**src/rtl/mul_arbiter.sv**
```systemverilog
// mul_arbiter: round-robin front end that shares a single multiplier among
// N requesters. One operation is in flight at a time. The arbiter waits for
// the multiplier's result (or a watchdog expiry), returns the result to the
// requester that issued the operation, then spends one cycle with the enable
// low before it can grant again.
//
// Handshake rules, used on every port group of this block:
//   request  - requester i holds req_valid[i] and its operands until the cycle
//              in which req_valid[i] & req_ready[i] is high; the pair is taken
//              at the posedge that ends that cycle. req_ready is combinational,
//              one-hot, and can only be high while the arbiter is idle.
//   response - resp_valid[i] is a single-cycle strobe with no backpressure;
//              resp_res / resp_overflow / resp_timeout hold until the next one.
//   multiplier - mul_en stays high with stable operands until mul_val is seen
//              or the watchdog fires; mul_val is ignored while mul_en is low.
module mul_arbiter #(
  parameter int N       = 4,
  parameter int W       = 32,
  parameter int TIMEOUT = 64
) (
  input  logic           clk,
  input  logic           reset,
  input  logic [N-1:0]   req_valid,
  input  logic [N*W-1:0] req_op1,
  input  logic [N*W-1:0] req_op2,
  output logic [N-1:0]   req_ready,
  output logic [N-1:0]   resp_valid,
  output logic [2*W:0]   resp_res,
  output logic           resp_overflow,
  output logic           resp_timeout,
  output logic           mul_en,
  output logic [W-1:0]   mul_op1,
  output logic [W-1:0]   mul_op2,
  input  logic [2*W:0]   mul_res,
  input  logic           mul_val,
  input  logic           mul_overflow,
  output logic [1:0]     dbg_state
);

  localparam int PW = (N > 1) ? $clog2(N) : 1;
  localparam int CW = (TIMEOUT > 1) ? $clog2(TIMEOUT) : 1;
  localparam logic [CW-1:0] CNT_LAST = CW'(TIMEOUT - 1);
  localparam logic [PW-1:0] IDX_LAST = PW'(N - 1);

  typedef enum logic [1:0] {
    S_IDLE  = 2'd0,
    S_BUSY  = 2'd1,
    S_DRAIN = 2'd2
  } state_t;

  state_t        state;
  logic [PW-1:0] ptr;
  logic [PW-1:0] id;
  logic [CW-1:0] cnt;

  logic          gnt_found;
  logic [PW-1:0] gnt_idx;
  logic [W-1:0]  sel_op1;
  logic [W-1:0]  sel_op2;

  assign dbg_state = state;

  // Round-robin search: first requester at or above ptr, then wrap to the
  // ones below ptr. Two fixed-index passes keep the search free of modulo.
  always_comb begin
    gnt_found = 1'b0;
    gnt_idx   = '0;
    for (int i = 0; i < N; i++) begin
      if (!gnt_found && req_valid[i] && (PW'(i) >= ptr)) begin
        gnt_found = 1'b1;
        gnt_idx   = PW'(i);
      end
    end
    for (int i = 0; i < N; i++) begin
      if (!gnt_found && req_valid[i] && (PW'(i) < ptr)) begin
        gnt_found = 1'b1;
        gnt_idx   = PW'(i);
      end
    end
  end

  // Operand mux for the winner only; other requesters' operands are never read.
  always_comb begin
    sel_op1 = '0;
    sel_op2 = '0;
    for (int i = 0; i < N; i++) begin
      if (gnt_idx == PW'(i)) begin
        sel_op1 = req_op1[i*W +: W];
        sel_op2 = req_op2[i*W +: W];
      end
    end
  end

  // One-hot accept for the winner, only while idle.
  always_comb begin
    req_ready = '0;
    if (state == S_IDLE && gnt_found) begin
      req_ready[gnt_idx] = 1'b1;
    end
  end

  // Sequencer: accept -> wait for result or watchdog -> one drain cycle.
  always_ff @(posedge clk) begin
    if (reset) begin
      state         <= S_IDLE;
      ptr           <= '0;
      id            <= '0;
      cnt           <= '0;
      mul_en        <= 1'b0;
      mul_op1       <= '0;
      mul_op2       <= '0;
      resp_valid    <= '0;
      resp_res      <= '0;
      resp_overflow <= 1'b0;
      resp_timeout  <= 1'b0;
    end else begin
      resp_valid <= '0;
      case (state)
        S_IDLE: begin
          if (gnt_found) begin
            mul_op1 <= sel_op1;
            mul_op2 <= sel_op2;
            id      <= gnt_idx;
            ptr     <= (gnt_idx == IDX_LAST) ? '0 : gnt_idx + PW'(1);
            cnt     <= '0;
            mul_en  <= 1'b1;
            state   <= S_BUSY;
          end
        end
        S_BUSY: begin
          // A result arriving in the watchdog's final cycle still wins.
          if (mul_val) begin
            resp_res       <= mul_res;
            resp_overflow  <= mul_overflow;
            resp_timeout   <= 1'b0;
            resp_valid[id] <= 1'b1;
            mul_en         <= 1'b0;
            state          <= S_DRAIN;
          end else if (cnt == CNT_LAST) begin
            resp_res       <= '0;
            resp_overflow  <= 1'b0;
            resp_timeout   <= 1'b1;
            resp_valid[id] <= 1'b1;
            mul_en         <= 1'b0;
            state          <= S_DRAIN;
          end else begin
            cnt <= cnt + CW'(1);
          end
        end
        S_DRAIN: begin
          // Enable stays low here so the multiplier sees a gap between ops.
          state <= S_IDLE;
        end
        default: begin
          state <= S_IDLE;
        end
      endcase
    end
  end

endmodule

```
**config.mk**
```make
export PLATFORM = asap7
export DESIGN_NAME = mul_arbiter
export DESIGN_NICKNAME = d
export VERILOG_FILES = /design/src/rtl/mul_arbiter.sv
export SDC_FILE = /design/constraint.sdc
export NUM_CORES = 1
export LEC_CHECK = 0
export ABC_AREA = 1
export BUFFER_PORTS_ARGS = -buffer_cell BUFx2_ASAP7_75t_R
export CORE_AREA = 1 1 21.3 21.5
export CORNER = BC
export DETAILED_ROUTE_END_ITERATION = 16
export DIE_AREA = 0 0 22.3 22.5
export PLACE_DENSITY = 0.68
export SLEW_MARGIN = 5
export SYNTH_ARGS = -nofsm -noshare
export SYNTH_HDL_FRONTEND = slang
export SYNTH_SLANG_ARGS = --single-unit
```
**constraint.sdc**
```tcl
# times in ps, capacitances in fF
create_clock -name clk -period 220 [get_ports clk]
set_input_delay 22 -clock clk [delete_from_list [all_inputs] [get_ports clk]]
set_output_delay 22 -clock clk [all_outputs]
set_load 2 [all_outputs]
```
**asap7_excerpts/config.mk**
```make
# Some lines of asap7/config.mk
# A value set with ?= is a default, which the design's own settings replace.
export DONT_USE_CELLS          = *x1p*_ASAP7* *xp*_ASAP7*
export DONT_USE_CELLS          += SDF* ICG*
export PLACE_DENSITY ?= 0.60
export MIN_ROUTING_LAYER       ?= M2
export MIN_CLK_ROUTING_LAYER   ?= M4
export MAX_ROUTING_LAYER       ?= M7
```
**asap7_excerpts/tech.lef**
```lef
# Some lines of asap7/lef/asap7_tech_1x_201209.lef
LAYER M2
  TYPE ROUTING ;
  DIRECTION HORIZONTAL ;
  WIDTH 0.018 ;
  PITCH 0.045 0.036 ;
END M2
LAYER M3
  TYPE ROUTING ;
  DIRECTION VERTICAL ;
  PITCH 0.036 ;
  WIDTH 0.018 ;
END M3
LAYER M4
  TYPE ROUTING ;
  DIRECTION HORIZONTAL ;
  PITCH 0.048 ;
  WIDTH 0.024 ;
END M4
LAYER M5
  TYPE ROUTING ;
  DIRECTION VERTICAL ;
  PITCH 0.048 ;
  WIDTH 0.024 ;
END M5
LAYER M6
  TYPE ROUTING ;
  DIRECTION HORIZONTAL ;
  PITCH 0.064 ;
  WIDTH 0.032 ;
END M6
LAYER M7
  TYPE ROUTING ;
  DIRECTION VERTICAL ;
  PITCH 0.064 ;
  WIDTH 0.032 ;
  TYPE ROUTING ;
  DIRECTION VERTICAL ;
END M7
# Some lines of asap7/lef/asap7sc7p5t_28_R_1x_220121a.lef
SITE asap7sc7p5t
  CLASS CORE ;
  SIZE 0.054 BY 0.270 ;
END asap7sc7p5t
```
**asap7_excerpts/setRC.tcl**
```tcl
# Some lines of asap7/setRC.tcl
# Resistance in kohm and capacitance in fF, per um of wire. Final timing uses extracted values instead.
set_layer_rc -layer M2 -resistance 4.62311E-02 -capacitance 1.84542E-01
set_layer_rc -layer M3 -resistance 3.63251E-02 -capacitance 1.53955E-01
set_layer_rc -layer M4 -resistance 2.03083E-02 -capacitance 1.89434E-01
set_layer_rc -layer M5 -resistance 1.93005E-02 -capacitance 1.71593E-01
set_layer_rc -layer M6 -resistance 1.18619E-02 -capacitance 1.76146E-01
set_layer_rc -layer M7 -resistance 1.25311E-02 -capacitance 1.47030E-01
set_wire_rc -signal -resistance 3.23151E-02 -capacitance 1.73323E-01
set_wire_rc -clock -resistance 5.13971E-02 -capacitance 1.44549E-01
```
**asap7_excerpts/cells.lib**
```liberty
/* An excerpt, not the whole library; the values are those that the flow read. It holds, for a
   selection of cell families, the type with the most instances after synthesis of the first run.
   Some cells of the worst setup path after synthesis of the first run are included. Delay tables
   are given for some arcs of that path, cut to the rows and columns near its slews and loads. All
   files have the units and conditions of the first. Other cells, attributes and tables are omitted.
   */
/* asap7/lib/NLDM/asap7sc7p5t_AO_RVT_FF_nldm_211120.lib.gz */
library (asap7sc7p5t_AO_RVT_FF_nldm_211120) {
  delay_model : table_lookup;
  capacitive_load_unit (1,ff);
  leakage_power_unit : "1pW";
  time_unit : "1ps";
  voltage_unit : "1V";
  nom_temperature : 0;
  nom_voltage : 0.77;
  operating_conditions (PVT_0P77V_0C) {
    process : 1;
    temperature : 0;
    voltage : 0.77;
  }
  lu_table_template (delay_template_7x7_x1) {
    variable_1 : input_net_transition;
    variable_2 : total_output_net_capacitance;
  }
  cell (AO21x2_ASAP7_75t_R) {
    area : 0.10206;
    pin (Y) {
      direction : output;
      function : "(A1 * A2) + (B)";
      timing () {
        related_pin : "A2";
        timing_sense : positive_unate;
        timing_type : combinational;
        cell_fall (delay_template_7x7_x1) {
          index_1 ("5, 10, 20");
          index_2 ("2.88, 5.76");
          values ( \
            "19.2061, 23.3113", \
            "20.5338, 24.6547", \
            "23.5467, 27.6445" \
          );
        }
      }
    }
    pin (A1) {
      direction : input;
      capacitance : 0.619635;
    }
    pin (A2) {
      direction : input;
      capacitance : 0.635558;
    }
    pin (B) {
      direction : input;
      capacitance : 0.635811;
    }
  }
  cell (AOI21x1_ASAP7_75t_R) {
    area : 0.11664;
    leakage_power () {
      value : 80.7926;
    }
    pin (Y) {
      direction : output;
      function : "(!A1 * !B) + (!A2 * !B)";
    }
    pin (A1) {
      direction : input;
      capacitance : 1.23979;
    }
    pin (A2) {
      direction : input;
      capacitance : 1.08977;
    }
    pin (B) {
      direction : input;
      capacitance : 1.24162;
    }
  }
}
/* asap7/lib/NLDM/asap7sc7p5t_INVBUF_RVT_FF_nldm_220122.lib.gz */
library (asap7sc7p5t_INVBUF_RVT_FF_nldm_211120) {
  lu_table_template (delay_template_7x7_x1) {
    variable_1 : input_net_transition;
    variable_2 : total_output_net_capacitance;
  }
  cell (BUFx3_ASAP7_75t_R) {
    area : 0.08748;
    pin (Y) {
      direction : output;
      function : "A";
      timing () {
        related_pin : "A";
        timing_sense : positive_unate;
        timing_type : combinational;
        cell_rise (delay_template_7x7_x1) {
          index_1 ("5, 10, 20");
          index_2 ("2.88, 5.76");
          values ( \
            "13.2707, 16.1685", \
            "14.7776, 17.6644", \
            "17.495, 20.3944" \
          );
        }
      }
    }
    pin (A) {
      direction : input;
      capacitance : 0.693513;
    }
  }
  cell (INVx1_ASAP7_75t_R) {
    area : 0.04374;
    leakage_power () {
      value : 32.6162;
    }
    pin (Y) {
      direction : output;
      function : "!A";
      timing () {
        related_pin : "A";
        timing_sense : negative_unate;
        timing_type : combinational;
        cell_rise (delay_template_7x7_x1) {
          index_1 ("5, 10");
          index_2 ("0.72, 1.44, 2.88");
          values ( \
            "5.14806, 7.10554, 10.9386", \
            "6.61307, 8.77241, 12.5882" \
          );
        }
      }
    }
    pin (A) {
      direction : input;
      capacitance : 0.683716;
    }
  }
}
/* asap7/lib/NLDM/asap7sc7p5t_SIMPLE_RVT_FF_nldm_211120.lib.gz */
library (asap7sc7p5t_SIMPLE_RVT_FF_nldm_250407) {
  lu_table_template (delay_template_7x7) {
    variable_1 : input_net_transition;
    variable_2 : total_output_net_capacitance;
  }
  cell (AND2x2_ASAP7_75t_R) {
    area : 0.08748;
    pin (Y) {
      direction : output;
      function : "(A * B)";
      timing () {
        related_pin : "A";
        timing_sense : positive_unate;
        timing_type : combinational;
        cell_fall (delay_template_7x7) {
          index_1 ("10, 20");
          index_2 ("2.88, 5.76");
          values ( \
            "18.7461, 22.5859", \
            "22.0731, 25.917" \
          );
        }
      }
    }
    pin (A) {
      direction : input;
      capacitance : 0.565527;
    }
    pin (B) {
      direction : input;
      capacitance : 0.577011;
    }
  }
  cell (NAND2x1_ASAP7_75t_R) {
    area : 0.08748;
    pin (Y) {
      direction : output;
      function : "(!A) + (!B)";
      timing () {
        related_pin : "B";
        timing_sense : negative_unate;
        timing_type : combinational;
        cell_fall (delay_template_7x7) {
          index_1 ("20, 40");
          index_2 ("0.72, 1.44, 2.88");
          values ( \
            "7.52647, 9.95867, 13.8238", \
            "9.01385, 12.2779, 17.3905" \
          );
        }
      }
    }
    pin (A) {
      direction : input;
      capacitance : 1.07898;
    }
    pin (B) {
      direction : input;
      capacitance : 1.08055;
    }
  }
  cell (NOR2x1_ASAP7_75t_R) {
    area : 0.08748;
    cell_leakage_power : 45.8729;
    leakage_power () {
      value : 45.8729;
    }
    pin (Y) {
      direction : output;
      function : "(!A * !B)";
    }
    pin (A) {
      direction : input;
      capacitance : 1.08944;
    }
    pin (B) {
      direction : input;
      capacitance : 1.10419;
    }
  }
  cell (NOR2x2_ASAP7_75t_R) {
    area : 0.1458;
    pin (Y) {
      direction : output;
      function : "(!A * !B)";
      timing () {
        related_pin : "A";
        timing_sense : negative_unate;
        timing_type : combinational;
        cell_fall (delay_template_7x7) {
          index_1 ("20, 40");
          index_2 ("1.44, 2.88");
          values ( \
            "10.7156, 13.02", \
            "13.7775, 16.8085" \
          );
        }
      }
    }
    pin (A) {
      direction : input;
      capacitance : 2.10831;
    }
    pin (B) {
      direction : input;
      capacitance : 2.22658;
    }
  }
}
/* asap7/lib/NLDM/asap7sc7p5t_SEQ_RVT_FF_nldm_220123.lib */
library (asap7sc7p5t_SEQ_RVT_FF_nldm_220123) {
  lu_table_template (delay_template_7x7) {
    variable_1 : input_net_transition;
    variable_2 : total_output_net_capacitance;
  }
  cell (DFFHQNx1_ASAP7_75t_R) {
    area : 0.2916;
    leakage_power () {
      value : 150.698;
    }
    pin (QN) {
      direction : output;
      function : "IQN";
      timing () {
        related_pin : "CLK";
        timing_sense : non_unate;
        timing_type : rising_edge;
        cell_rise (delay_template_7x7) {
          index_1 ("5, 10");
          index_2 ("1.44, 2.88, 5.76");
          values ( \
            "37.0862, 42.5329, 51.6495", \
            "38.6193, 44.0722, 53.2093" \
          );
        }
      }
    }
    pin (CLK) {
      direction : input;
      capacitance : 0.52201;
    }
    pin (D) {
      direction : input;
      capacitance : 0.62135;
    }
    ff (IQN,IQNN) {
      clocked_on : "CLK";
      next_state : "!D";
    }
  }
}
```
# Cells and area after synthesis of the first run, for the excerpt's cell types
# synth_cells_by_type
cell	n	area_um2
INVx1	284	12.422
DFFHQNx1	148	43.157
AOI21x1	142	16.563
NOR2x1	140	12.247
NAND2x1	81	7.086
AND2x2	73	6.386
BUFx3	15	1.312
NOR2x2	4	0.583
AO21x2	1	0.102
types not in the excerpt (15)	280	29.685
total	1168	129.543

# Cell delays on the worst setup path before layout of the first run
# OpenSTA, ideal clock, no wires.
# synth_path_start
path_kind	register to register
launch_clock_arrival_ps	0.0
# synth_path_arcs
cell	pins	edge_in_out	in_slew_ps	fanout	load_cap_fF	cell_delay_ps
DFFHQNx1	CLK -> QN	rise -> rise	0.0	4	4.45	45.9
NOR2x2	A -> Y	rise -> fall	34.7	3	1.89	13.8
AND2x2	A -> Y	fall -> fall	15.0	6	5.13	23.4
AO21x2	A2 -> Y	fall -> fall	16.1	6	4.61	24.8
NAND2x1	B -> Y	fall -> rise	15.8	2	2.17	13.7
NAND2x1	B -> Y	rise -> fall	21.4	1	0.68	7.5
INVx1	A -> Y	fall -> rise	9.9	4	2.42	11.4
BUFx3	A -> Y	rise -> rise	16.7	10	4.81	18.5
BUFx2	A -> Y	rise -> rise	13.0	10	4.56	19.9
AO22x1	B1 -> Y	rise -> rise	16.6	1	0.62	16.7
# synth_path_end
arrival_time_ps	195.8
required_time_ps	204.7
setup_slack_ps	9.0

==> metrics.md, run 1 <==
| Metric | Value |
|---|---|
| Worst setup SP type | flip-flop |
| Cell row count | 75 |
| Hpwl dp | 3067 um |
| First-pass GRT wire length | 6557 um |
| Wire length on M4 | 750 um |
| Setup WS post-layout | -52.93 ps |
| Total Wirelength | 5579 um |
| Min Tclk post-route | 272.9 ps |
| Power per cell area | 17,810 nW/um2 |
| CTS Root Cell | BUFx4 |
| CTS tree | built |
| Buf+Inv Stages, Crit Path | 4 |
| Most common cell after layout, fill and taps aside | BUFx2 |
| DP Worst Slack | -0.2129 ps |
| Residual DRC | 0 |
| Yosys top cell by area | DFFHQNx1 |
| Slowest cell on the critical path | DFFHQNx1 |
| Mapped cell area | 129.5 um2 |
| Asr flop ratio synth | 0% |
| Routed len/inst | 2.190 um |
| Io pins | 471 |
| Area after DPL | 168.2 um2 |
| Final hold viol count | 0 |
| Total number of vias | 15,910 |
| Commonest cells after routing, fill and taps aside | 1,174 x BUFx2, 281 x INVx1, 148 x DFFHQNx1, 142 x AOI21x1, 127 x NOR2x1 |
| Worst-skew pair later-pin latency | 65 ps |
| CP peak stage delay | 43 ps |
| RSZ-0062 raised after global routing | true |
| Largest net degree at the start of global routing | 73 |
| Fin crit share | 124.1% |
| Die Height | 22.50 um |
| Clock transition at path regs | 14 ps |
| Total CTS buffers | 17 |
| GP Congestion | 0.5633 |
| Crit path to | req_ready[0] |
| Vias per std cell | 6.245 |
| FMAX | 3664 MHz |
| Worst min path class | input port to flip-flop |
| Total number of H-tree levels | 4 |
| Post-synth cell types | 24 |
| M3 wire len | 2739 um |
| Top post-synthesis cells by area | DFFHQNx1 33%, AOI21x1 13%, INVx1 9.6%, NOR2x1 9.5%, AO22x1 6.6% |
| R2R depth | 15 |
| Final global-route overflow total | 0 |
| Fin. max-slew vios | 0 |
| Maximum VDD drop | 9.181 mV |
| DRT M2 WL | 1724 um |
| Worst-Margin Slew | 132.3 ps |
| Syn_nets | 1,497 |
| #FFs+latches synth | 148 |
| Leak | 143.6 nW |
| Crit path launch | ptr[1] |
| Hold_ws | 1.418 ps |
| Syn avg cell area | 0.1109 um2 |
| IO buf count | 470 |
| Setup violators final | 60 |
| Yosys warns | 1 |
| Vias in the first global route | 13,360 |
| Critical path, cell by cell | BUFx3 > AOI21x1 > AND4x1 > NOR2x1 > BUFx3 > NAND2x2 > BUFx6f > NOR2x2 > BUFx3 |
| Share of the synthesized area in the top cell type | 33.31% |
| CP Depth | 9 |
| CP Max Fanout | 7 |
| Worst hold start | req_op2[105] |
| RR Startpoint | ptr[1] |
| Critical Path RT | 198 ps |
| Final nets | 2,714 |
| FF-to-FF setup slack | -24 ps |
| Cell family with most CP delay | buffers and inverters |
| Crit path kind | flip-flop to output port |
| Initial Utilization | 31.59% |
| Final ANT Viol Nets | 0 |
| Drt first pass iters | 4 |
| Sequential cell area fraction in the yosys report | 33.31% |
| Status | finished with violations |
| Crit-path most repeated cell | BUFx3 |
| Starting DRT DRC Count | 232 |
| Design Area, Final | 237.6 um2 |
| Core box area | 410.1 um2 |
| Worst slew margin | 58.66% |
| Die W | 22.30 um |
| Clock Skew | 4.184 ps |
| Failing checks | negative setup slack |
| Maxcap violations | 0 |
| Ant. Diodes | 0 |
| Clock tree buffer depth | 2 |
| Reg2Reg Capture Point | dbg_state[0] |
| CP arrival | 251 ps |
| Mapped Cells | 1,168 |
| Area grow syn2layout | 83.43% |
| Overall power | 4.233 mW |
| Proportion of layout cells with a drive suffix above 1 | 58.59% |
| CTS Sinks | 148 |
| CP Capture Type | output port |
| Predominant post-synthesis flop cell | DFFHQNx1 |
| GRT Util Overall | 10.19% |
| Die ar. | 501.8 um2 |
| Fin util | 57.95% |
[where the power goes]
part / switching [mW] / internal [mW]
sequential: 0.0596 / 1.17
combinational: 0.875 / 0.913
clock: 0.521 / 0.691
total: 1.46 / 2.78
[flip-flops by register name, indices dropped and copies added, names as in the netlist]
signal and cells:
cnt 6, dbg_state 2, id 2, mul_en 1, mul_op1 32, mul_op2 32, ptr 2, resp_overflow 1
resp_res 65, resp_timeout 1, resp_valid 4
[cells by family (layout without fill, tap and decap cells)]
family / Yosys count / in the layout / share of synthesized area (%)
xor+xnor: 1 / 1 / 0.1238
compound gates: 351 / 351 / 30.87
simple gates: 312 / 312 / 21.34
flops: 148 / 148 / 33.31
buf+inv: 356 / 1586 / 14.35
[per-stage QoR]
step                      setup TNS, ps  cells
after global placement                0   1768
after floorplan                       0   1168
after detailed placement        -0.3038   1768
final                            -666.9   2548
after CTS                        -825.9   2176
after global routing              -1391   2548
[synthesized netlist by cell type, types with 4 or more instances]
cell	n
AND2x2	73
AND3x1	9
AO21x1	65
AO22x1	65
AOI21x1	142
BUFx2	44
BUFx3	15
BUFx4f	6
BUFx6f	6
DFFHQNx1	148
INVx1	284
NAND2x1	81
NOR2x1	140
NOR2x2	4
OAI21x1	73
[worst register-to-register path, stage delays in order (launching register included)]
cell and delay [ps]:
DFFHQNx1 44, BUFx3 18, AOI21x1 10, INVx2 9
BUFx3 13, NOR2x1 8, NAND2x1 11, OAI21x1 10
BUFx3 20, INVx4 9, BUFx3 14, BUFx6f 11
BUFx4f 13, NOR2x2 16, BUFx3 20, NOR2x1 6
[area by class of cell]
cell class                      count  area, um2
Tap cell                          150      4.374
Clock buffer                       21      4.913
Sequential cell                   148      43.16
Timing Repair Buffer             1269      101.4
Multi-Input combinational cell    664      68.85
Inverter                          285      12.55
Fill cell                        1567      172.4
Clock inverter                     11      2.362
[repair_timing]
| item | in CTS | in global routing |
|---|---|---|
| cloned | 1 | 16 |
| resized for setup | 22 | 107 |
| hold endpoints to repair | 138 | 64 |
| hold buffers | 364 | 345 |
| setup endpoints to repair | 4 | 77 |
| setup buffers | 11 | 12 |
| pin swaps | 9 | 64 |
[per-layer routing]
metal  track usage (%)  part of all wire [%]  vias to the layer above
M7                   0                 0.072                        -
M6                   0                     0                        2
M5               3.346                   6.5                        4
M4               5.216                    13                      359
M3               20.40                    49                     1415
M2               20.90                    31                     8104
M1                   -                     -                     6027
[worst min path at each step]
| stage | end | slack [ps] | cells after the start |
|---|---|---|---|
| 6_report | mul_op2[9] | 1 | 6 |
| 3_5_place_dp | cnt[5] | 36 | 1 |
| 5_1_grt | mul_op2[9] | 0.02 | 6 |
| 4_1_cts | mul_op1[18] | -21 | 5 |
| 2_1_floorplan | mul_op1[0] | 26 | 2 |
| 3_3_place_gp | resp_timeout | 36 | 1 |
Power figures use the tool's default switching activity.
==> inputs of run 2 (changes only) <==
--- a/config.mk
+++ b/config.mk
@@ -7,11 +7,11 @@
 export LEC_CHECK = 0
 export ABC_AREA = 1
 export BUFFER_PORTS_ARGS = -buffer_cell BUFx2_ASAP7_75t_R
-export CORE_AREA = 1 1 21.3 21.5
+export CORE_AREA = 1 1 21.9 22.1
 export CORNER = BC
 export DETAILED_ROUTE_END_ITERATION = 16
-export DIE_AREA = 0 0 22.3 22.5
-export PLACE_DENSITY = 0.68
+export DIE_AREA = 0 0 22.9 23.1
+export PLACE_DENSITY = 0.66
 export SLEW_MARGIN = 5
 export SYNTH_ARGS = -nofsm -noshare
 export SYNTH_HDL_FRONTEND = slang
==> metrics.md, run 2 (synthesis results as in run 1) <==
| Metric | Value |
|---|---|
| Seq pwr share | 30.0% (was 29.1%) |
| # fillers | 1,658 (was 1,567) |
| Hold depth | 6 (unchanged) |
| R2R depth | 15 (unchanged) |
| Commonest cells after routing, fill and taps aside | 1,175 x BUFx2, 281 x INVx1, 147 x DFFHQNx1, 142 x AOI21x1, 136 x NOR2x1 (was 1,174 x BUFx2, 281 x INVx1, 148 x DFFHQNx1, 142 x AOI21x1, 127 x NOR2x1) |
| Proportion of layout cells with a drive suffix above 1 | 58.50% (was 58.59%) |
| Area grow syn2layout | 82.68% (was 83.43%) |
| Critical Path RT | 198 ps (about the same) |
| FF-to-FF setup slack | -42 ps (was -24 ps) |
| Largest reg by FF count | resp_res (unchanged) |
| Switch share | 34.82% (was 34.39%) |
| DP Worst Slack | -5.509 ps (was -0.2129 ps) |
| Overall power | 4.117 mW (was 4.233 mW) |
| Final hold viol count | 0 (unchanged) |
| Crit path launch | ptr[1] (unchanged) |
| Drt first pass iters | 4 (unchanged) |
| Final nets | 2,728 (was 2,714) |
| CTS Root Cell | BUFx4 (unchanged) |
| Total number of H-tree levels | 4 (unchanged) |
| Hpwl dp | 3129 um (was 3067 um) |
| Routed len/inst | 2.156 um (was 2.190 um) |
| Worst min path class | input port to flip-flop (unchanged) |
| Final ANT Viol Nets | 0 (unchanged) |
| DRT M2 WL | 1738 um (was 1724 um) |
| Setup_tns | -1485 ps (was -666.9 ps) |
| Hold_ws | 4.096 ps (was 1.418 ps) |
| Pint | 2.683 mW (was 2.777 mW) |
| Die W | 22.90 um (was 22.30 um) |
| Clock transition at path regs | 14 ps (about the same) |
| Worst-skew pair later-pin latency | 66 ps (was 65 ps) |
| Total CTS buffers | 17 (unchanged) |
| Io pins | 471 (unchanged) |
| CP Capture Type | output port (unchanged) |
| Crit path kind | flip-flop to output port (unchanged) |
| First-pass GRT wire length | 6646 um (was 6557 um) |
| Wire length on M4 | 779 um (was 750 um) |
| Regs by FF count | resp_res x65, mul_op1 x32, mul_op2 x32 (unchanged) |
| Status | finished with violations (unchanged) |
| Worst slew margin | 45.57% (was 58.66%) |
| RR Startpoint | ptr[0] (was ptr[1]) |
| Total Wirelength | 5532 um (was 5579 um) |
| Largest register FFs | 65 (unchanged) |
| Maximum VDD drop | 8.086 mV (was 9.181 mV) |
| IO buf count | 470 (unchanged) |
| Ant. Diodes | 0 (unchanged) |
| Largest net degree at the start of global routing | 73 (unchanged) |
| Leak | 141.1 nW (was 143.6 nW) |
| Crit path to | req_ready[2] (was req_ready[0]) |
| CP arrival | 245 ps (was 251 ps) |
| FMAX | 3743 MHz (was 3664 MHz) |
| RSZ-0062 raised after global routing | true (unchanged) |
| Die Height | 23.10 um (was 22.50 um) |
| Initial Utilization | 29.89% (was 31.59%) |
| Setup WS post-layout | -47.15 ps (was -52.93 ps) |
| Clock Skew | 4.978 ps (was 4.184 ps) |
| Setup violators final | 73 (was 60) |
| Power per cell area | 17,400 nW/um2 (was 17,810 nW/um2) |
| P_sw | 1.433 mW (was 1.456 mW) |
| Worst setup SP type | flip-flop (unchanged) |
| Clock tree buffer depth | 2 (unchanged) |
| Fin crit share | 121.4% (was 124.1%) |
| Failing checks | negative setup slack (unchanged) |
| Fin. max-slew vios | 0 (unchanged) |
| Area after DPL | 168.3 um2 (was 168.2 um2) |
| GRT Util Overall | 9.823% (was 10.19%) |
| Die ar. | 529.0 um2 (was 501.8 um2) |
| Final global-route overflow total | 0 (unchanged) |
| Design Area, Final | 236.6 um2 (was 237.6 um2) |
| Core box area | 433.3 um2 (was 410.1 um2) |
| Total number of vias | 15,910 (about the same) |
| Residual DRC | 0 (unchanged) |
| M3 wire len | 2633 um (was 2739 um) |
| Vias in the first global route | 13,240 (was 13,360) |
| Min Tclk post-route | 267.2 ps (was 272.9 ps) |
| Maxcap violations | 0 (unchanged) |
| CTS Sinks | 148 (unchanged) |
| Reg2Reg Capture Point | mul_op2[11] (was dbg_state[0]) |
| Clock share of power | 28.0% (was 28.6%) |
| GP Congestion | 0.5670 (was 0.5633) |
| CTS tree | built (unchanged) |
| Combinational share of power | 42.0% (was 42.2%) |
| CP Max Fanout | 3 (was 7) |
| Starting DRT DRC Count | 273 (was 232) |
| Worst-Margin Slew | 174.2 ps (was 132.3 ps) |
| Vias per std cell | 6.199 (was 6.245) |
| Cell row count | 77 (was 75) |
| Most common cell after layout, fill and taps aside | BUFx2 (unchanged) |
[run 2: cell types whose count changed in the layout (fill, tap and decap cells not counted), moves of 2 or more]
cell          change
NOR2x2            -9
BUFx3            +18
BUFx6f            +8
CKINVDCx6p67      +2
BUFx12f          -14
NOR2x1            +9
[run 2: final cells by class]
| cell class | instances | area (um2) | share of cell area [%] |
|---|---|---|---|
| repair buffers | 1283 | 100.7 | 42.54 |
| flip-flops and latches | 148 | 43.17 | 18.24 |
| clock buffers | 20 | 4.476 | 1.891 |
| inverters | 285 | 12.58 | 5.317 |
| clock inverters | 12 | 2.872 | 1.214 |
| well taps | 154 | 4.491 | 1.898 |
| multi-input cells | 664 | 68.38 | 28.90 |
[run 2: repair_timing]
action	in CTS	in global routing
hold buffers	367	342
cloned	1	10
resized for setup	46	69
setup buffers	19	22
endpoints found under the setup margin	9	76
pin swaps	36	19
endpoints found under the hold margin	137	64
[run 2: stage by stage]
step / util, % / cells
3_5_place_dp: 38.83 / 1777
5_1_grt: 54.61 / 2566
6_report: 54.61 / 2566
2_1_floorplan: - / 1168
3_3_place_gp: 38.83 / 1777
4_1_cts: 47.56 / 2196
[run 2: per-layer routing]
metal	track usage [%]	share of wire [%]
M7	0	0
M6	0	0
M5	3.219	6.9
M4	4.756	14
M3	19.40	48
M2	20.68	31
[run 2: power groups by stage]
stage / Sequential [mW] / Clock (mW) / Combinational (mW)
after detailed placement: 1.26 / 0 / 1.22
after global routing: 1.24 / 1.19 / 1.79
final: 1.24 / 1.15 / 1.73
after CTS: 1.23 / 1.16 / 1.44
after floorplan: 1.26 / 0 / 0.843
after global placement: 1.26 / 0 / 1.21
[run 2: worst max-delay path: stages (launching register included)]
cell and delay (ps):
DFFHQNx2 48, BUFx6f 17, AOI21x1 11, AND4x1 28
NOR2x1 17, INVx2 12, NOR2x2 11, NAND2x2 13
INVx2 6, BUFx3 14
[run 2: how the worst min path moves through the flow]
stage | end | from | slack (ps)
5_1_grt | resp_res[16] | mul_res[16] | 0.8
6_report | mul_op2[15] | req_op2[111] | 4
3_5_place_dp | cnt[5] | cnt[5] | 36
3_3_place_gp | cnt[5] | cnt[5] | 36
4_1_cts | mul_op1[3] | req_op1[35] | -21
2_1_floorplan | mul_op1[0] | req_op1[64] | 26
==> inputs of run 3 (changes only) <==
==> config.mk (replaced) <==
export PLATFORM = asap7
export DESIGN_NAME = mul_arbiter
export DESIGN_NICKNAME = d
export VERILOG_FILES = /design/src/rtl/mul_arbiter.sv
export SDC_FILE = /design/constraint.sdc
export NUM_CORES = 1
export LEC_CHECK = 0
export BUFFER_PORTS_ARGS = -buffer_cell BUFx2_ASAP7_75t_R
export CORE_AREA = 1 1 19.7 19.9
export CORNER = BC
export DETAILED_ROUTE_END_ITERATION = 16
export DIE_AREA = 0 0 20.7 20.9
export PLACE_DENSITY = 0.68
export SYNTH_ARGS = -nofsm -noshare
export SYNTH_HDL_FRONTEND = slang
export SYNTH_SLANG_ARGS = --single-unit
==> metrics.md, run 3 <==
| Metric | Value |
|---|---|
| Worst min path class | input port to flip-flop (unchanged) |
| GRT Util Overall | 10.57% (was 9.823%) |
| GP Congestion | 0.6072 (was 0.5670) |
| Final ANT Viol Nets | 0 (unchanged) |
| Area after DPL | 138.4 um2 (was 168.3 um2) |
| Routed len/inst | 2.321 um (was 2.156 um) |
| Die W | 20.70 um (was 22.90 um) |
| Largest net degree at the start of global routing | 67 (was 73) |
| Clock share of power | 32.2% (was 28.0%) |
| RSZ-0062 raised after global routing | true (unchanged) |
| Vias per std cell | 6.603 (was 6.199) |
| Seq pwr share | 33.5% (was 30.0%) |
| Top post-synthesis cells by area | DFFHQNx1 42%, AO22x1 16%, OA21x2 14%, AO221x1 9.2%, INVx1 6.4% (was DFFHQNx1 33%, AOI21x1 13%, INVx1 9.6%, NOR2x1 9.5%, AO22x1 6.6%) |
| Vias in the first global route | 10,590 (was 13,240) |
| Worst-skew pair later-pin latency | 65 ps (was 66 ps) |
| Proportion of layout cells with a drive suffix above 1 | 71.15% (was 58.50%) |
| CP Capture Type | output port (unchanged) |
| Mapped cell area | 103.4 um2 (was 129.5 um2) |
| # fillers | 1,474 (was 1,658) |
| Final global-route overflow total | 0 (unchanged) |
| Setup violators final | 4 (was 73) |
| Drt first pass iters | 4 (unchanged) |
| Predominant post-synthesis flop cell | DFFHQNx1 (unchanged) |
| Final hold viol count | 17 (was 0) |
| Critical Path RT | 198 ps (about the same) |
| Crit-path most repeated cell | BUFx6f (was INVx2) |
| Largest register FFs | 65 (unchanged) |
| Initial Utilization | 29.80% (was 29.89%) |
| Worst slew margin | 69.14% (was 45.57%) |
| Critical path, cell by cell | BUFx6f > NOR2x2 > AO32x1 > OR2x2 > BUFx6f > AND2x4 > BUFx6f (was BUFx6f > AOI21x1 > AND4x1 > NOR2x1 > INVx2 > NOR2x2 > NAND2x2 > INVx2 > BUFx3) |
| Sequential cell area fraction in the yosys report | 41.73% (was 33.31%) |
| Fin. max-slew vios | 0 (unchanged) |
| CP peak stage delay | 49 ps (was 48 ps) |
| Cell row count | 69 (was 77) |
| Setup WS post-layout | -19.85 ps (was -47.15 ps) |
| Clock Skew | 5.431 ps (was 4.978 ps) |
| Switch share | 29.11% (was 34.82%) |
| Cell Count, Final, Fillers Out | 1,982 (was 2,566) |
| Pint | 2.519 mW (was 2.683 mW) |
| CTS Root Cell | BUFx4 (unchanged) |
| Cell family with most CP delay | flip-flops (was simple AND/OR/NAND/NOR gates) |
| CP arrival | 218 ps (was 245 ps) |
| Power per cell area | 18,490 nW/um2 (was 17,400 nW/um2) |
| CP Max Fanout | 5 (was 3) |
| Yosys warns | 1 (unchanged) |
| Io pins | 471 (unchanged) |
| #FFs+latches synth | 148 (unchanged) |
| Total CTS buffers | 17 (unchanged) |
| Hold_ws | -11.02 ps (was 4.096 ps) |
| Residual DRC | 0 (unchanged) |
| Buf+Inv Stages, Crit Path | 3 (was 4) |
| Count leader, synth | INVx1 (unchanged) |
| Post-synth top cells | 151 x INVx1, 148 x DFFHQNx1, 140 x OA21x2 (was 284 x INVx1, 148 x DFFHQNx1, 142 x AOI21x1) |
| FMAX | 4169 MHz (was 3743 MHz) |
| IO buf count | 470 (unchanged) |
| Crit path kind | flip-flop to output port (unchanged) |
| Fin crit share | 109.0% (was 121.4%) |
| Hpwl dp | 2632 um (was 3129 um) |
| Die Height | 20.90 um (was 23.10 um) |
| Asr flop ratio synth | 0% (unchanged) |
| P_sw | 1.034 mW (was 1.433 mW) |
| Commonest cells after routing, fill and taps aside | 1,075 x BUFx2, 149 x INVx1, 146 x DFFHQNx1, 140 x OA21x2, 127 x AO22x1 (was 1,175 x BUFx2, 281 x INVx1, 147 x DFFHQNx1, 142 x AOI21x1, 136 x NOR2x1) |
| Post-synth cell types | 30 (was 24) |
| Ant. Diodes | 0 (unchanged) |
| Total Wirelength | 4601 um (was 5532 um) |
| Maxcap violations | 0 (unchanged) |
| Syn_nets | 1,101 (was 1,497) |
| Clock transition at path regs | 13 ps (was 14 ps) |
| Status | finished with violations (unchanged) |
| Core box area | 347.1 um2 (was 433.3 um2) |
| Failing checks | negative hold slack, negative setup slack (was negative setup slack) |
| Regs by FF count | resp_res x65, mul_op1 x32, mul_op2 x32 (unchanged) |
| CTS tree | built (unchanged) |
| Die ar. | 432.6 um2 (was 529.0 um2) |
| Design Area, Final | 192.1 um2 (was 236.6 um2) |
| Starting DRT DRC Count | 338 (was 273) |
| Leak | 110.6 nW (was 141.1 nW) |
| Syn avg cell area | 0.1340 um2 (was 0.1109 um2) |
| Slowest cell on the critical path | DFFHQNx2 (unchanged) |
| Final nets | 2,161 (was 2,728) |
| Worst setup SP type | flip-flop (unchanged) |
| Clock tree buffer depth | 2 (unchanged) |
| Total number of H-tree levels | 4 (unchanged) |
| Area grow syn2layout | 85.79% (was 82.68%) |
| Placed cells | 1,329 (was 1,777) |
| Maximum VDD drop | 7.010 mV (was 8.086 mV) |
| Yosys top cell by area | DFFHQNx1 (unchanged) |
| Largest reg by FF count | resp_res (unchanged) |
| Worst-Margin Slew | 98.76 ps (was 174.2 ps) |
| First-pass GRT wire length | 5698 um (was 6646 um) |
| Share of the synthesized area in the top cell type | 41.73% (was 33.31%) |
| CTS Sinks | 148 (unchanged) |
| Combinational share of power | 34.3% (was 42.0%) |
| Total number of vias | 13,090 (was 15,910) |
| Min Tclk post-route | 239.8 ps (was 267.2 ps) |
| Most common cell after layout, fill and taps aside | BUFx2 (unchanged) |
| DP Worst Slack | 12.01 ps (was -5.509 ps) |
| Mapped Cells | 772 (was 1,168) |
run 3: logic make-up (layout without fill, tap and decap cells):
kind of cell    Yosys count  after routing  share of synthesized area, %
buf+inv                 223           1295                         12.03
compound gates          360            360                         42.38
flops                   148            148                         41.73
simple gates             41             41                         3.863
run 3: layout make-up:
class	count	area (um2)	share of cell area, %
Timing Repair Buffer	1112	83.21	43.31
Multi-Input combinational cell	401	48.27	25.13
Sequential cell	148	43.19	22.48
Inverter	152	6.721	3.498
Clock buffer	21	4.709	2.451
Tap cell	138	4.024	2.094
Clock inverter	10	2.012	1.047
run 3: through the flow:
step | TNS [ps] | power [mW] | hold WS [ps] | utilization (%)
floorplan | 0 | 1.798 | 17.26 | -
global placement | 0 | 2.075 | 35.83 | 39.86
detailed placement | 0 | 2.077 | 36.29 | 39.86
CTS | -67.48 | 3.342 | -18.44 | 48.14
global route | -108.2 | 3.635 | -15.25 | 55.36
finish | -64.55 | 3.553 | -11.02 | 55.36
run 3: worst register-to-register path: stages, from the launching register on:
cell	delay, ps
DFFHQNx2	49
BUFx6f	18
NOR2x2	9
AO32x1	21
OR2x2	19
BUFx3	14
BUFx6f	14
BUFx12f	20
AO22x2	21
BUFx2	13
OA21x2	17
run 3: timing repair:
item                                    in CTS  in global routing
cloned                                       2                  2
setup buffers                                8                  1
pin swaps                                    6                  3
hold endpoints to repair                   139                 64
hold buffers                               276                333
endpoints found under the setup margin       4                 82
gates resized for setup                     24                 13
run 3: power by group through the flow:
stage | Combinational (mW) | Clock (mW) | Sequential, mW
after floorplan | 0.581 | 0 | 1.22
after global placement | 0.853 | 0 | 1.22
after detailed placement | 0.854 | 0 | 1.22
after CTS | 0.997 | 1.15 | 1.19
after global routing | 1.26 | 1.18 | 1.19
final | 1.22 | 1.14 | 1.19
run 3: final timing paths:
kind	from	endpoint	slack (ps)	cells after the start
worst max register to register	ptr[1]	mul_op1[19]	2	10
worst min-delay path	req_op2[47]	mul_op2[15]	-11	3
worst max-delay path	ptr[1]	req_ready[0]	-20	7
worst min register to register	id[0]	resp_valid[2]	35	1
run 3: layer usage:
metal	share of wire, %	routed length (um)	up-vias	GRT usage (%)
M2	29	1342	6523	20.80
M1	-	-	4882	-
M3	48	2225	1330	20.44
M6	0	0	0	0
M5	7.9	364	0	4.717
M4	15	668	352	6.087
M7	0	0	-	0
